===== src/rtl/branch_sequencer.sv =====
// Instruction sequencer: fetches one word at a time, resolves branches itself and
// hands every other opcode to an external datapath, waiting for its completion.
module branch_sequencer #(
  parameter logic [31:0] RESET_PC = 32'h0000_0000,
  parameter logic [5:0]  HALT_OP  = 6'b111111
) (
  input  logic        clk,
  input  logic        rst,
  input  logic        start,
  output logic        imem_req,
  input  logic        instr_valid,
  input  logic [31:0] instr,
  input  logic [31:0] rs_data,
  output logic        exec_start,
  input  logic        exec_done,
  input  logic        flag_we,
  input  logic        alu_carry,
  output logic [31:0] pc,
  output logic        link_we,
  output logic [31:0] link_data,
  output logic        taken,
  output logic        halted
);

  typedef enum logic [2:0] {
    S_IDLE, S_FETCH, S_DECODE, S_RESOLVE, S_EXEC, S_HALT
  } state_t;

  typedef enum logic [3:0] {
    OP_B, OP_BR, OP_BLTZ, OP_BZ, OP_BNZ, OP_BL, OP_BCY, OP_BNCY, OP_HALT, OP_EXEC
  } op_t;

  state_t      state, next_state;
  op_t         op;
  logic [31:0] ir;
  logic [31:0] pc_inc;
  logic [31:0] target;
  logic        carry;
  logic        cond;

  // Decode of the latched word; the halt opcode takes priority so a parameter
  // colliding with a branch encoding still stops the machine.
  always_comb begin
    op = OP_EXEC;
    if (ir[31:26] == HALT_OP) begin
      op = OP_HALT;
    end else begin
      case (ir[31:26])
        6'b101000: op = OP_B;
        6'b100000: op = OP_BR;
        6'b110000: op = OP_BLTZ;
        6'b110001: op = OP_BZ;
        6'b110010: op = OP_BNZ;
        6'b101011: op = OP_BL;
        6'b101001: op = OP_BCY;
        6'b101010: op = OP_BNCY;
        default:   op = OP_EXEC;
      endcase
    end
  end

  // NOTE: every always_comb output gets a default before any branch, so no path
  // can leave it unassigned and infer a latch.
  always_comb begin
    next_state = state;
    pc_inc     = pc + 32'd1;
    target     = pc_inc;
    cond       = 1'b0;

    case (op)
      OP_B, OP_BL, OP_BCY, OP_BNCY: target = pc_inc + {{6{ir[25]}}, ir[25:0]};
      OP_BLTZ, OP_BZ, OP_BNZ:       target = pc_inc + {{16{ir[15]}}, ir[15:0]};
      OP_BR:                        target = rs_data;
      default:                      target = pc_inc;
    endcase

    case (op)
      OP_B, OP_BR, OP_BL: cond = 1'b1;
      OP_BLTZ:            cond = rs_data[31];
      OP_BZ:              cond = (rs_data == 32'd0);
      OP_BNZ:             cond = (rs_data != 32'd0);
      OP_BCY:             cond = carry;
      OP_BNCY:            cond = ~carry;
      default:            cond = 1'b0;
    endcase

    case (state)
      S_IDLE:    if (start) next_state = S_FETCH;
      S_FETCH:   if (instr_valid) next_state = S_DECODE;
      S_DECODE:  next_state = (op == OP_HALT) ? S_HALT : S_RESOLVE;
      S_RESOLVE: next_state = (op == OP_EXEC) ? S_EXEC : S_FETCH;
      S_EXEC:    if (exec_done) next_state = S_FETCH;
      S_HALT:    next_state = S_HALT;
      default:   next_state = S_IDLE;
    endcase
  end

  // NOTE: sequential state uses non-blocking assignments so every flop samples
  // the pre-edge values, independent of statement order.
  always_ff @(posedge clk or negedge rst) begin
    if (!rst) begin
      state      <= S_IDLE;
      pc         <= RESET_PC;
      ir         <= 32'd0;
      carry      <= 1'b0;
      link_data  <= 32'd0;
      imem_req   <= 1'b0;
      exec_start <= 1'b0;
      link_we    <= 1'b0;
      taken      <= 1'b0;
      halted     <= 1'b0;
    end else begin
      state      <= next_state;
      // Control outputs are flops decoded from the upcoming state, so they line
      // up with the state they describe without any combinational path out.
      imem_req   <= (next_state == S_FETCH);
      halted     <= (next_state == S_HALT);
      exec_start <= (state == S_DECODE) && (op == OP_EXEC);
      link_we    <= (state == S_DECODE) && (op == OP_BL);
      taken      <= (state == S_RESOLVE) && cond;

      if (state == S_FETCH && instr_valid) ir <= instr;
      if (state == S_DECODE && op == OP_BL) link_data <= pc_inc;

      if (state == S_RESOLVE && op != OP_EXEC) pc <= cond ? target : pc_inc;

      if (state == S_EXEC && exec_done) begin
        pc <= pc_inc;
        if (flag_we) carry <= alu_carry;
      end
    end
  end

endmodule


===== config.mk =====
export PLATFORM = ihp-sg13g2
export DESIGN_NAME = branch_sequencer
export DESIGN_NICKNAME = d
export VERILOG_FILES = /design/src/rtl/branch_sequencer.sv
export SDC_FILE = /design/constraint.sdc
export NUM_CORES = 1
export LEC_CHECK = 0
export ABC_AREA = 1
export BUFFER_PORTS_ARGS = -buffer_cell sg13g2_buf_4
export CORE_MARGIN = 20
export CORE_UTILIZATION = 50
export DETAILED_ROUTE_END_ITERATION = 8
export PLACE_DENSITY = 0.74
export SKIP_LAST_GASP = 1
export SLEW_MARGIN = 20
export SYNTH_ARGS = -nofsm -noshare
export SYNTH_HDL_FRONTEND = slang
export SYNTH_SLANG_ARGS = --single-unit
export TNS_END_PERCENT = 10

===== constraint.sdc =====
create_clock -name clk -period 3.4 [get_ports clk]
set_input_delay 0.34 -clock clk [delete_from_list [all_inputs] [get_ports clk]]
set_output_delay 0.34 -clock clk [all_outputs]
set_load 0.02 [all_outputs]

-- Word level (Yosys, flattened, before mapping)
Cells that the tools add are included.
- bits in registers: 105
- output and inout bits: 69
- $add $sub $neg: 3
- eq/ne operators: 26
- mux-type cells: 13
- bitwise logic cells: 1
- reductions and logical operators: 15
- operator list (cell ; count):
    $mux 32 ; 3
    $pmux 32 s3 ; 1
    $add 32x32->32 ; 2
    $eq 6x6->1 const B ; 9
    $add 32x1->32 const B ; 1
    $logic_not 32->1 ; 1
    $pmux 4 s8 ; 1
    $reduce_bool 32->1 ; 1
    $pmux 3 s6 ; 1
    $eq 4x3->1 const B ; 4
    $mux 3 ; 5
    $eq 3x3->1 const B ; 3
    $eq 4x2->1 const B ; 2
    $eq 4x4->1 const B ; 2
    $eq 3x1->1 const B ; 2
    $eq 3x2->1 const B ; 2
    $logic_and 1x1->1 ; 6
    $pmux 1 s6 ; 1
    $reduce_or 3->1 ; 2
    $eq 4x1->1 const B ; 1
    $logic_not 4->1 ; 1
    $mux 4 ; 1
    $ne 4x4->1 const B ; 1
    $reduce_or 4->1 ; 1
    4 further kinds ; 4

-- Logic depth before layout (Yosys ltp)
Gate-level depths: netlist (run 1).
- depth in word-level cells: 9
- depth in mapped cells: 38

-- Worst setup path after synthesis (run 1)
No wires, ideal clock.
- path kind: flip-flop to flip-flop
- from: register pc[0]
- to: register pc[31]
- setup time: 117 ps
- arrival time: 3065 ps
- data required time: 3283 ps
- path slack: 218 ps
- cell stages (with the launch flop): 29
- period minus slack after synthesis: 3182 ps
- cell sequence: dfrbpq_1 buf_8 nand3_1 nor2_2 nand3_1 nor2_2 inv_2 nor3_2 nand3_1 nor3_2 inv_1 nor4_2 nand3_1 nand3b_1 nand3b_1 nor3_2 nand4_1 nand2_2 xnor2_1 nor2_1 nand4_1 nand2_2 nand3_1 nand2b_1 nand3_1 nand3_1 nand2_2 nand2_2 nand2_2
- word-level cells in the longest chain between the ends: 6
- elaborated cells between the ends (all ways): 7
- classes of those cells: 3 x add/sub; 4 x mux
- ends and longest elaborated chain (item ; RTL line ; text):
    start, declared ; 18 ; output logic [31:0] pc,
    start signal, assigned ; 125 ; if (state == S_RESOLVE && op != OP_EXEC) pc <= cond ? target : pc_inc;
    start signal, assigned ; 128 ; pc <= pc_inc;
    $add 32x1->32 (*) ; 66 ; pc_inc = pc + 32'd1;
    $add 32x32->32 (on tied branches) ; 72, 71 ;
    $pmux 32 s3 ; 70 ; case (op)
    $mux 32 (2 in a row) ; 125 ;
    $mux 32 (*) ; 127 ; if (state == S_EXEC && exec_done) begin
Mark *: on every way between the ends. The rest lies on a longest branch, timed or not. The select of a mux whose other input is x is not followed.
A chain may end at the register's enable or synchronous reset.

-- Final worst setup path (run 1)
Same ends and word-level chain as after synthesis.

==> metrics, run 1 <==
failing checks max-fanout violations; syn_area_per_cell roughly 13 sq um; CP max stage cell dfrbpq_2; Crit. path cell count 32; total congestion overflow 0; top post-synthesis cells by area dfrbpq_1 43%, nand2_1 9.7%, a21oi_1 9.5%; PwrDens 408.5 mW/mm^2; Final Skew ~0.0039 ns; Starting Density around half; Die Width just under 200 microns; Worst EP arrival approximately 3.6 ns; multi-input logic area around 0.0061 sq mm; post-synth cell types 30; TritonCTS buffer count 17; Total GRT Usage roughly a tenth; max-fanout violation count 1; deepest clock path buffer count 2; Leakage slightly above 600 nW; post-layout util between 60% and 70%; RD Place Congestion 0.5465; Rel. slew slack roughly 77%; grt Metal2 use approximately a quarter; initial antenna violation count 0; Post-Syn Instances slightly above 900; clock slew at reported path FFs about 0.030 ns; worst min path class in2reg; Reg2Reg Setup Slack about 0.034 ns; Hold EP ir[12]$_DFFE_PN0P_; ANT cells 0; crit-path max cell delay approximately 0.19 ns; RSZ-0062 raised after global routing yes; Metal4 Use GR 0%; minimum clock period 3.366 ns; Reg2Reg Capture Point pc[31]$_DFFE_PN0P_; gr busiest metal Metal2; Sequential Area between 0.005 and 0.006 sq mm; HPWL after DPL roughly 22,000 microns; Placed Cells incl. Taps approximately 1,100; Final Hold Violating Endpoints 0; IO Port Bufs between 100 and 150; average wire per standard cell about 24 microns; Yosys reg bits between 100 and 150; hold depth 3; GR Util Metal3 between 15 and 20%; I/O pins 140; Routed WL 27,050 microns; most frequent cell after synthesis nand2_1; WHS around 0.21 ns; Layout area overhead 27.23%; critical hold path startpoint instr[12]; CTS Sinks about 110; drt drc 0; Worst Setup SP pc[0]$_DFFE_PN0P_; Die Ht between 150 and 200 microns; latest clock arrival within the worst-skew pair ~0.3 ns; final setup fails 0; Startpoint Class register; worst slew pin tran 0.5725 ns; H-tree depth 4; n_taps 0; # rows 40; MaxCap Viol Count 0; outcome finished with violations; crit end category register; number of fill cells between 1,000 and 1,500; 1st-iter DRT viols around 420; post-synthesis net count ~1,000; setup TNS 0 ns; Crit path top cell by count nand3_1; Ys Warns 1; CTS Root Cell buf_8; worst-path maximum fanout 4; CP delay by family, top simple AND/OR/NAND/NOR gates; Post-Layout Cell Count 1,140; period utilisation layout 99.00%; Worst Path Required 3.59 ns; Core ar. about 0.023 sq mm; worst path bufs/invs 6; max-slew violations 0; r2r startpoint pc[0]$_DFFE_PN0P_; ys flop type dfrbpq_1; largest net degree at the start of global routing 17; die area around 0.038 sq mm; CTS tree done; share of cells above drive strength 1 18.16%; top-area cell type share of the netlist area 42.59%; antenna-violating nets left 0; first-pass GRT wire length between 40,000 and 50,000 microns; Max Freq 297.1 MHz; Syn Std Cell Area about 0.012 sq mm; commonest cells in the netlist 162 x nand2_1, 127 x a21oi_1, 111 x nor2_1, 105 x dfrbpq_1, 105 x inv_1; drt pass-1 iters 5; Worst R2R Path Depth 32; Synth area leader dfrbpq_1; Via Count between 6,000 and 7,000; CTS Hold Bufs 0; Layout Nets 1,206; post-DR vias/cell just under 6; Setup CP Type reg2reg; vias in the first global route between 6,000 and 7,000; peak supply drop between 10,000 and 15,000 uV; register area share after synthesis approximately 43%
-- where the power goes --
part	switching [W]	internal, W	total [W]
clock network	0.000363	0.000711	0.00107
logic	0.00154	0.00111	0.00265
registers	0.000220	0.00234	0.00256
total	0.00212	0.00416	0.00628
-- placed cells by master, fill, tap and decap left out, types with 2 or more instances in the layout --
cell type / Yosys / final
nor2_1: 111 / 110
nand3_1: 64 / 64
inv_2: 3 / 5
inv_1: 105 / 110
nor2_2: 11 / 12
dfrbpq_1: 105 / 103
nor3_2: 7 / 7
nand4_1: 7 / 7
a21oi_1: 127 / 126
buf_16: 0 / 16
and2_1: 4 / 4
nand2_1: 162 / 159
dfrbpq_2: 0 / 2
a22oi_1: 5 / 5
nor4_1: 10 / 10
buf_1: 36 / 97
xor2_1: 3 / 3
buf_2: 1 / 3
mux2_1: 14 / 14
o21ai_1: 37 / 37
nor2b_1: 7 / 7
nor3_1: 13 / 13
nand2b_1: 15 / 14
nand2_2: 14 / 17
xnor2_1: 29 / 29
nand3b_1: 18 / 18
buf_4: 0 / 140
-- metrics by stage --
step | power [W] | worst slack, ns | area [sq um]
final | 0.006278 | 0.03403 | 15370
after global routing | 0.006678 | -0.3185 | 15370
after CTS | 0.006217 | 0.005932 | 15120
after detailed placement | 0.005118 | -0.001469 | 14330
after global placement | 0.005079 | 0.1055 | 14330
after floorplan | 0.004275 | 0.2178 | 12080
-- cell type report --
class | instances | share of cell area, %
clock buffer | 17 | 4.876
clock inverter | 7 | 0.2479
inverter | 108 | 3.884
multi-input combinational | 663 | 39.52
sequential | 105 | 33.49
timing repair buffer | 240 | 17.98
-- registers in the layout (all words and copies together) (netlist names) --
| signal | flops |
|---|---|
| carry | 1 |
| exec_start | 1 |
| halted | 1 |
| imem_req | 1 |
| ir | 32 |
| link_data | 32 |
| link_we | 1 |
| pc | 32 |
| state | 3 |
| taken | 1 |
-- cell families after synthesis --
group	count (synthesis)	synth area share, %
simple gates	446	31.13
compound gates	171	12.99
buf+inv	146	7.346
flops	105	42.59
xor+xnor	32	3.846
mux	14	2.103
-- worst max-delay path by stage --
stage                                    end  slack [ns]
after floorplan           pc[31]$_DFFE_PN0P_        0.22
after global placement    pc[31]$_DFFE_PN0P_        0.11
after detailed placement  pc[31]$_DFFE_PN0P_      -0.001
after CTS                 pc[31]$_DFFE_PN0P_       0.006
after global routing      pc[31]$_DFFE_PN0P_       -0.32
final                     pc[31]$_DFFE_PN0P_        0.03
-- repair_timing --
action / in CTS / in global routing
setup endpoints to repair: 2 / 9
setup buffers: 1 / 28
endpoints found under the hold margin: 0 / 0
pin swaps: 2 / 24
resized for setup: 0 / 13
-- worst min-delay path: cells and delay by family --
family	cells	cell delay, ns
AOI/OAI and AO/OA	1	0.03
buffers and inverters	1	0.06
and+or+nand+nor	1	0.05
-- routing by layer --
metal   wire length [microns]  vias to the layer above
Metal5                      0                        -
Metal4                    658                        0
Metal3                  12480                      133
Metal2                  13910                     2939
Metal1                      -                     3504
(Power assumes the default switching activity.)
==> run 2: changes to the inputs <==
--- a/config.mk
+++ b/config.mk
@@ -7,6 +7,7 @@
 export LEC_CHECK = 0
 export ABC_AREA = 1
 export BUFFER_PORTS_ARGS = -buffer_cell sg13g2_buf_4
+export CORE_ASPECT_RATIO = 1.75
 export CORE_MARGIN = 20
 export CORE_UTILIZATION = 50
 export DETAILED_ROUTE_END_ITERATION = 8
==> metrics, run 2 (synthesized netlist as in run 1, its figures left out) <==
deepest clock path buffer count 2 (unchanged); Worst EP arrival 3.71 ns (was 3.56 ns); period utilisation layout 103.5% (was 99.00%); outcome finished with violations (unchanged); worst slew pin tran 0.7446 ns (was 0.5725 ns); # rows 53 (was 40); ANT cells 0 (unchanged); HPWL after DPL 23,600 microns (was 22,110 microns); I/O pins 140 (unchanged); Layout area overhead 29.43% (was 27.23%); Internal 0.004287 W (was 0.004156 W); grt Metal2 use 27.31% (was 23.26%); post-DR vias/cell 6.003 (was 5.768); first-pass GRT wire length 45,380 microns (was 42,270 microns); final setup fails 6 (was 0); RD Place Congestion 0.5775 (was 0.5465); Final Hold Violating Endpoints 0 (unchanged); Crit path top cell by count nand3_1 (unchanged); drt pass-1 iters 4 (was 5); minimum clock period 3.518 ns (was 3.366 ns); WHS 0.2165 ns (was 0.2129 ns); Max Freq 284.3 MHz (was 297.1 MHz); GR Util Metal3 15.20% (was 15.64%); average wire per standard cell 25.81 microns (was 23.73 microns); TritonCTS buffer count 17 (unchanged); initial antenna violation count 0 (unchanged); worst-path maximum fanout 8 (was 4); Die Ht 245.6 microns (was 195.4 microns); most common cell after layout, fill and taps aside nand2_1 (unchanged); MaxCap Viol Count 0 (unchanged); IO Port Bufs 139 (unchanged); gr busiest metal Metal2 (unchanged); setup TNS -0.4689 ns (was 0 ns); total congestion overflow 0 (unchanged); die area 0.03868 sq mm (was 0.03819 sq mm); PwrDens 420.8 mW/mm^2 (was 408.5 mW/mm^2); antenna-violating nets left 0 (unchanged); share of cells above drive strength 1 18.62% (was 18.16%); share of power burned in registers 38.9% (was 40.7%); Metal3 WL 12,250 microns (was 12,480 microns); worst min path class in2reg (unchanged); Leakage 586.1 nW (was 603.2 nW); CTS Root Cell buf_8 (unchanged); Metal2 Wirelength 15,990 microns (was 13,910 microns); Rel. slew slack 70.30% (was 77.17%); CP max stage cell dfrbpq_1 (was dfrbpq_2); clock slew at reported path FFs 0.03 ns (about the same); CTS Sinks 105 (unchanged); vias in the first global route 6,692 (was 6,603); Sw Share 34.81% (was 33.80%); Routed WL 30,220 microns (was 27,050 microns); CTS tree done (unchanged); largest registers ir x32, link_data x32, pc x32 (unchanged); Final Skew 0.008181 ns (was 0.003858 ns); n_taps 0 (unchanged); Clk pwr share 16.4% (was 17.1%); failing checks max-fanout violations, negative setup slack (was max-fanout violations); most frequent cells in the layout 153 x nand2_1, 140 x buf_4, 126 x a21oi_1, 126 x buf_1, 112 x inv_1 (was 159 x nand2_1, 140 x buf_4, 126 x a21oi_1, 110 x inv_1, 110 x nor2_1); CTS Hold Bufs 0 (unchanged); max-fanout violation count 1 (unchanged); latest clock arrival within the worst-skew pair 0.30 ns (about the same); largest net degree at the start of global routing 17 (unchanged); Startpoint Class register (unchanged); Placed Cells incl. Taps 1,089 (was 1,087); Total GRT Usage 10.44% (was 9.522%); fin worst setup slack -0.1177 ns (was 0.03403 ns); 1st-iter DRT viols 472 (was 418); Metal4 Use GR 0.4119% (was 0%); Psw 0.002290 W (was 0.002122 W); Tot Pwr 0.006578 W (was 0.006278 W); crit end category register (unchanged); Die Width 157.5 microns (was 195.4 microns); Setup CP Type reg2reg (unchanged); Core ar. 0.02346 sq mm (was 0.02344 sq mm); RSZ-0062 raised after global routing yes (unchanged); Via Count 7,029 (was 6,576); combinational share of power 44.7% (was 42.1%); Layout Nets 1,237 (was 1,206); Worst Path Required 3.59 ns (about the same); max-slew violations 0 (unchanged); crit-path max cell delay 0.19 ns (about the same); wire length on Metal4 1973 microns (was 658 microns); drt drc 0 (unchanged); Post-Layout Cell Count 1,171 (was 1,140); peak supply drop 10,240 uV (was 14,100 uV); Starting Density 51.48% (was 51.52%); H-tree depth 4 (unchanged)
run 2: changes by cell type in the layout (fill, tap and decap cells not counted), moves of 2 or more:
cell	delta
nor2_1	-7
inv_2	-2
nand2_1	-6
nor2_2	+7
buf_1	+29
inv_1	+2
buf_2	+2
nand2_2	+6
run 2: worst paths after layout:
path / start / end / slack (ns) / cells past startpoint
max: pc[0]$_DFFE_PN0P_ / pc[31]$_DFFE_PN0P_ / -0.12 / 36
min: instr[12] / ir[12]$_DFFE_PN0P_ / 0.22 / 3
max reg2reg: pc[0]$_DFFE_PN0P_ / pc[31]$_DFFE_PN0P_ / -0.12 / 36
min reg2reg: ir[6]$_DFFE_PN0P_ / ir[6]$_DFFE_PN0P_ / 0.30 / 2
max in group asynchronous: rst / link_data[8]$_DFFE_PN0P_ / 2.35 / 4
min in group asynchronous: rst / link_data[22]$_DFFE_PN0P_ / 0.27 / 1
run 2: layer usage:
metal   vias to the layer above  part of all wire, %
Metal5                        -                0.026
Metal4                        4                  6.5
Metal1                     3573                    -
Metal3                      309                   41
Metal2                     3143                   53
run 2: stage by stage:
step | setup WS (ns) | cell area [sq um] | utilization [%]
2_1_floorplan | 0.2178 | 12080 | -
3_3_place_gp | -0.04321 | 14340 | 61.13
3_5_place_dp | -0.1204 | 14340 | 61.13
4_1_cts | 0.02297 | 15420 | 65.74
5_1_grt | -0.4032 | 15630 | 66.63
6_report | -0.1177 | 15630 | 66.63
run 2: power by group through the flow:
stage | sequential (W) | combinational [W] | clock, W
6_report | 0.00256 | 0.00294 | 0.00108
5_1_grt | 0.00260 | 0.00323 | 0.00114
4_1_cts | 0.00256 | 0.00276 | 0.00110
3_5_place_dp | 0.00257 | 0.00259 | 0
3_3_place_gp | 0.00256 | 0.00256 | 0
2_1_floorplan | 0.00266 | 0.00161 | 0
run 2: layout make-up:
cell class              instances  area (sq um)
multi-input cells             663          6115
clock inverters                 7         38.10
fillers                      1234          7831
inverters                     108         593.3
clock buffers                  17         749.3
repair buffers                271          2992
flip-flops and latches        105          5146
run 2: repair_timing:
action                     4_1_cts  5_1_grt
gates resized for setup          5       20
setup endpoints to repair        5       10
pin swaps                       14       27
setup buffers                   39       22
run 2: worst max-delay path, delay by kind of cell (launching register included):
| kind | cells | cell delay (ns) |
|---|---|---|
| xor+xnor | 1 | 0.14 |
| simple gates | 31 | 2.55 |
| compound gates | 2 | 0.30 |
| flops | 1 | 0.19 |
| buf+inv | 2 | 0.23 |
==> run 3: changes to the inputs <==
--- a/config.mk
+++ b/config.mk
@@ -11,10 +11,11 @@
 export CORE_MARGIN = 20
 export CORE_UTILIZATION = 50
 export DETAILED_ROUTE_END_ITERATION = 8
+export GPL_TIMING_DRIVEN = 0
 export PLACE_DENSITY = 0.74
 export SKIP_LAST_GASP = 1
 export SLEW_MARGIN = 20
 export SYNTH_ARGS = -nofsm -noshare
 export SYNTH_HDL_FRONTEND = slang
 export SYNTH_SLANG_ARGS = --single-unit
-export TNS_END_PERCENT = 10
+export TNS_END_PERCENT = 5
==> metrics, run 3 (synthesized netlist as in run 1, its figures left out) <==
outcome finished with violations (unchanged); failing checks max-fanout violations, negative setup slack (unchanged); die area 0.03868 sq mm (unchanged); Crit path top cell by count nor2_2 (was nand3_1); Final Skew 0.009761 ns (was 0.008181 ns); share of cells above drive strength 1 18.30% (was 18.62%); drt pass-1 iters 4 (unchanged); MaxCap Viol Count 0 (unchanged); Final Hold Violating Endpoints 0 (unchanged); n_taps 0 (unchanged); total congestion overflow 0 (unchanged); CP max stage cell dfrbpq_2 (was dfrbpq_1); Setup WS pre-CTS -0.4948 ns (was -0.1204 ns); H-tree depth 4 (unchanged); Layout area overhead 31.17% (was 29.43%); vias in the first global route 6,824 (was 6,692); # rows 53 (unchanged); max-slew violations 0 (unchanged); CTS Root Cell buf_8 (unchanged); Worst Path Required 3.56 ns (was 3.59 ns); Sw Share 34.75% (was 34.81%); Reg2Reg Setup Slack -0.10 ns (was -0.12 ns); r2r startpoint pc[0]$_DFFE_PN0P_ (unchanged); Psw 0.002260 W (was 0.002290 W); worst slew pin tran 0.3669 ns (was 0.7446 ns); Total GRT Usage 11.17% (was 10.44%); drt drc 0 (unchanged); Tot Pwr 0.006504 W (was 0.006578 W); fin worst setup slack -0.1011 ns (was -0.1177 ns); ANT cells 0 (unchanged); critical hold path startpoint alu_carry (was instr[12]); share of power burned in registers 39.2% (was 38.9%); worst-path maximum fanout 7 (was 8); minimum clock period 3.501 ns (was 3.518 ns); CTS Hold Bufs 0 (unchanged); latest clock arrival within the worst-skew pair 0.30 ns (about the same); period utilisation layout 103.0% (was 103.5%); crit-path max cell delay 0.20 ns (was 0.19 ns); I/O pins 140 (unchanged); WHS 0.2056 ns (was 0.2165 ns); HPWL after DPL 25,610 microns (was 23,600 microns); initial antenna violation count 0 (unchanged); combinational share of power 44.1% (was 44.7%); hold depth 3 (unchanged); 1st-iter DRT viols 481 (was 472); Worst EP arrival 3.66 ns (was 3.71 ns); CTS Sinks 105 (unchanged); Startpoint Class register (unchanged); crit end category register (unchanged); CTS tree done (unchanged); peak supply drop 10,710 uV (was 10,240 uV); Core ar. 0.02346 sq mm (unchanged); first-pass GRT wire length 48,000 microns (was 45,380 microns); Hold EP carry$_DFFE_PN0P_ (was ir[12]$_DFFE_PN0P_); Die Width 157.5 microns (unchanged); Worst R2R Path Depth 36 (unchanged); number of fill cells 1,228 (was 1,234); Setup CP Type reg2reg (unchanged); most frequent cells in the layout 155 x buf_1, 153 x nand2_1, 140 x buf_4, 126 x a21oi_1, 108 x inv_1 (was 153 x nand2_1, 140 x buf_4, 126 x a21oi_1, 126 x buf_1, 112 x inv_1); Leakage 572.3 nW (was 586.1 nW); Via Count 7,212 (was 7,029); Internal 0.004244 W (was 0.004287 W); average wire per standard cell 26.89 microns (was 25.81 microns); final setup fails 5 (was 6); Rel. slew slack 85.37% (was 70.30%); PwrDens 410.5 mW/mm^2 (was 420.8 mW/mm^2); Die Ht 245.6 microns (unchanged); RD Place Congestion 0.5552 (was 0.5775); TritonCTS buffer count 17 (unchanged); largest registers ir x32, link_data x32, pc x32 (unchanged); setup TNS -0.3864 ns (was -0.4689 ns); deepest clock path buffer count 2 (unchanged); RSZ-0062 raised after global routing yes (unchanged); max-fanout violation count 1 (unchanged); worst min path class in2reg (unchanged); Max Freq 285.6 MHz (was 284.3 MHz); Clk pwr share 16.7% (was 16.4%); largest net degree at the start of global routing 17 (unchanged); Layout Nets 1,263 (was 1,237); Routed WL 32,190 microns (was 30,220 microns); antenna-violating nets left 0 (unchanged); most common cell after layout, fill and taps aside buf_1 (was nand2_1); Reg2Reg Capture Point pc[28]$_DFFE_PN0P_ (was pc[31]$_DFFE_PN0P_); Starting Density 51.48% (unchanged); clock slew at reported path FFs 0.03 ns (about the same); IO Port Bufs 139 (unchanged); post-DR vias/cell 6.025 (was 6.003); post-layout util 67.52% (was 66.63%)
-- run 3: layout make-up --
type	count	area, sq um	share of cell area [%]
inverter	108	600.6	3.791
timing repair buffer	259	2896	18.28
multi-input combinational	663	6118	38.62
clock inverter	7	38.10	0.2405
sequential	105	5147	32.49
clock buffer	17	749.3	4.730
buffer	38	293.9	1.855
-- run 3: critical path: cells and delay by family (launching register included) --
kind / cells / cell delay, ns
flops: 1 / 0.20
buf+inv: 8 / 0.56
xor+xnor: 1 / 0.17
compound gates: 2 / 0.15
simple gates: 25 / 2.29
-- run 3: worst max path at each step --
stage | from | endpoint | cells past startpoint
floorplan | pc[0]$_DFFE_PN0P_ | pc[31]$_DFFE_PN0P_ | 28
global placement | pc[0]$_DFFE_PN0P_ | pc[31]$_DFFE_PN0P_ | 29
detailed placement | pc[0]$_DFFE_PN0P_ | pc[31]$_DFFE_PN0P_ | 29
CTS | pc[0]$_DFFE_PN0P_ | pc[31]$_DFFE_PN0P_ | 37
global route | pc[0]$_DFFE_PN0P_ | pc[29]$_DFFE_PN0P_ | 35
finish | pc[0]$_DFFE_PN0P_ | pc[28]$_DFFE_PN0P_ | 36
-- run 3: power groups by stage --
stage | combinational, W | clock, W | sequential, W
after floorplan | 0.00161 | 0 | 0.00266
after global placement | 0.00252 | 0 | 0.00255
after detailed placement | 0.00262 | 0 | 0.00256
after CTS | 0.00269 | 0.00111 | 0.00255
after global routing | 0.00316 | 0.00115 | 0.00259
final | 0.00287 | 0.00109 | 0.00255
-- run 3: through the flow --
stage               instance area (sq um)  instances
global placement                    14100       1053
detailed placement                  14470       1105
global route                        15840       1197
floorplan                           12080        914
finish                              15840       1197
CTS                                 15540       1165
-- run 3: repair_timing --
item	in CTS	in global routing
setup buffers	36	33
resized for setup	5	18
pin swaps	20	30
endpoints found under the setup margin	9	13
-- run 3: metal layers --
metal	wire length (microns)	track usage, %	share of wire (%)
Metal5	93	0	0.29
Metal4	2100	0.4805	6.5
Metal2	16970	29.38	53
Metal3	13030	16.10	40
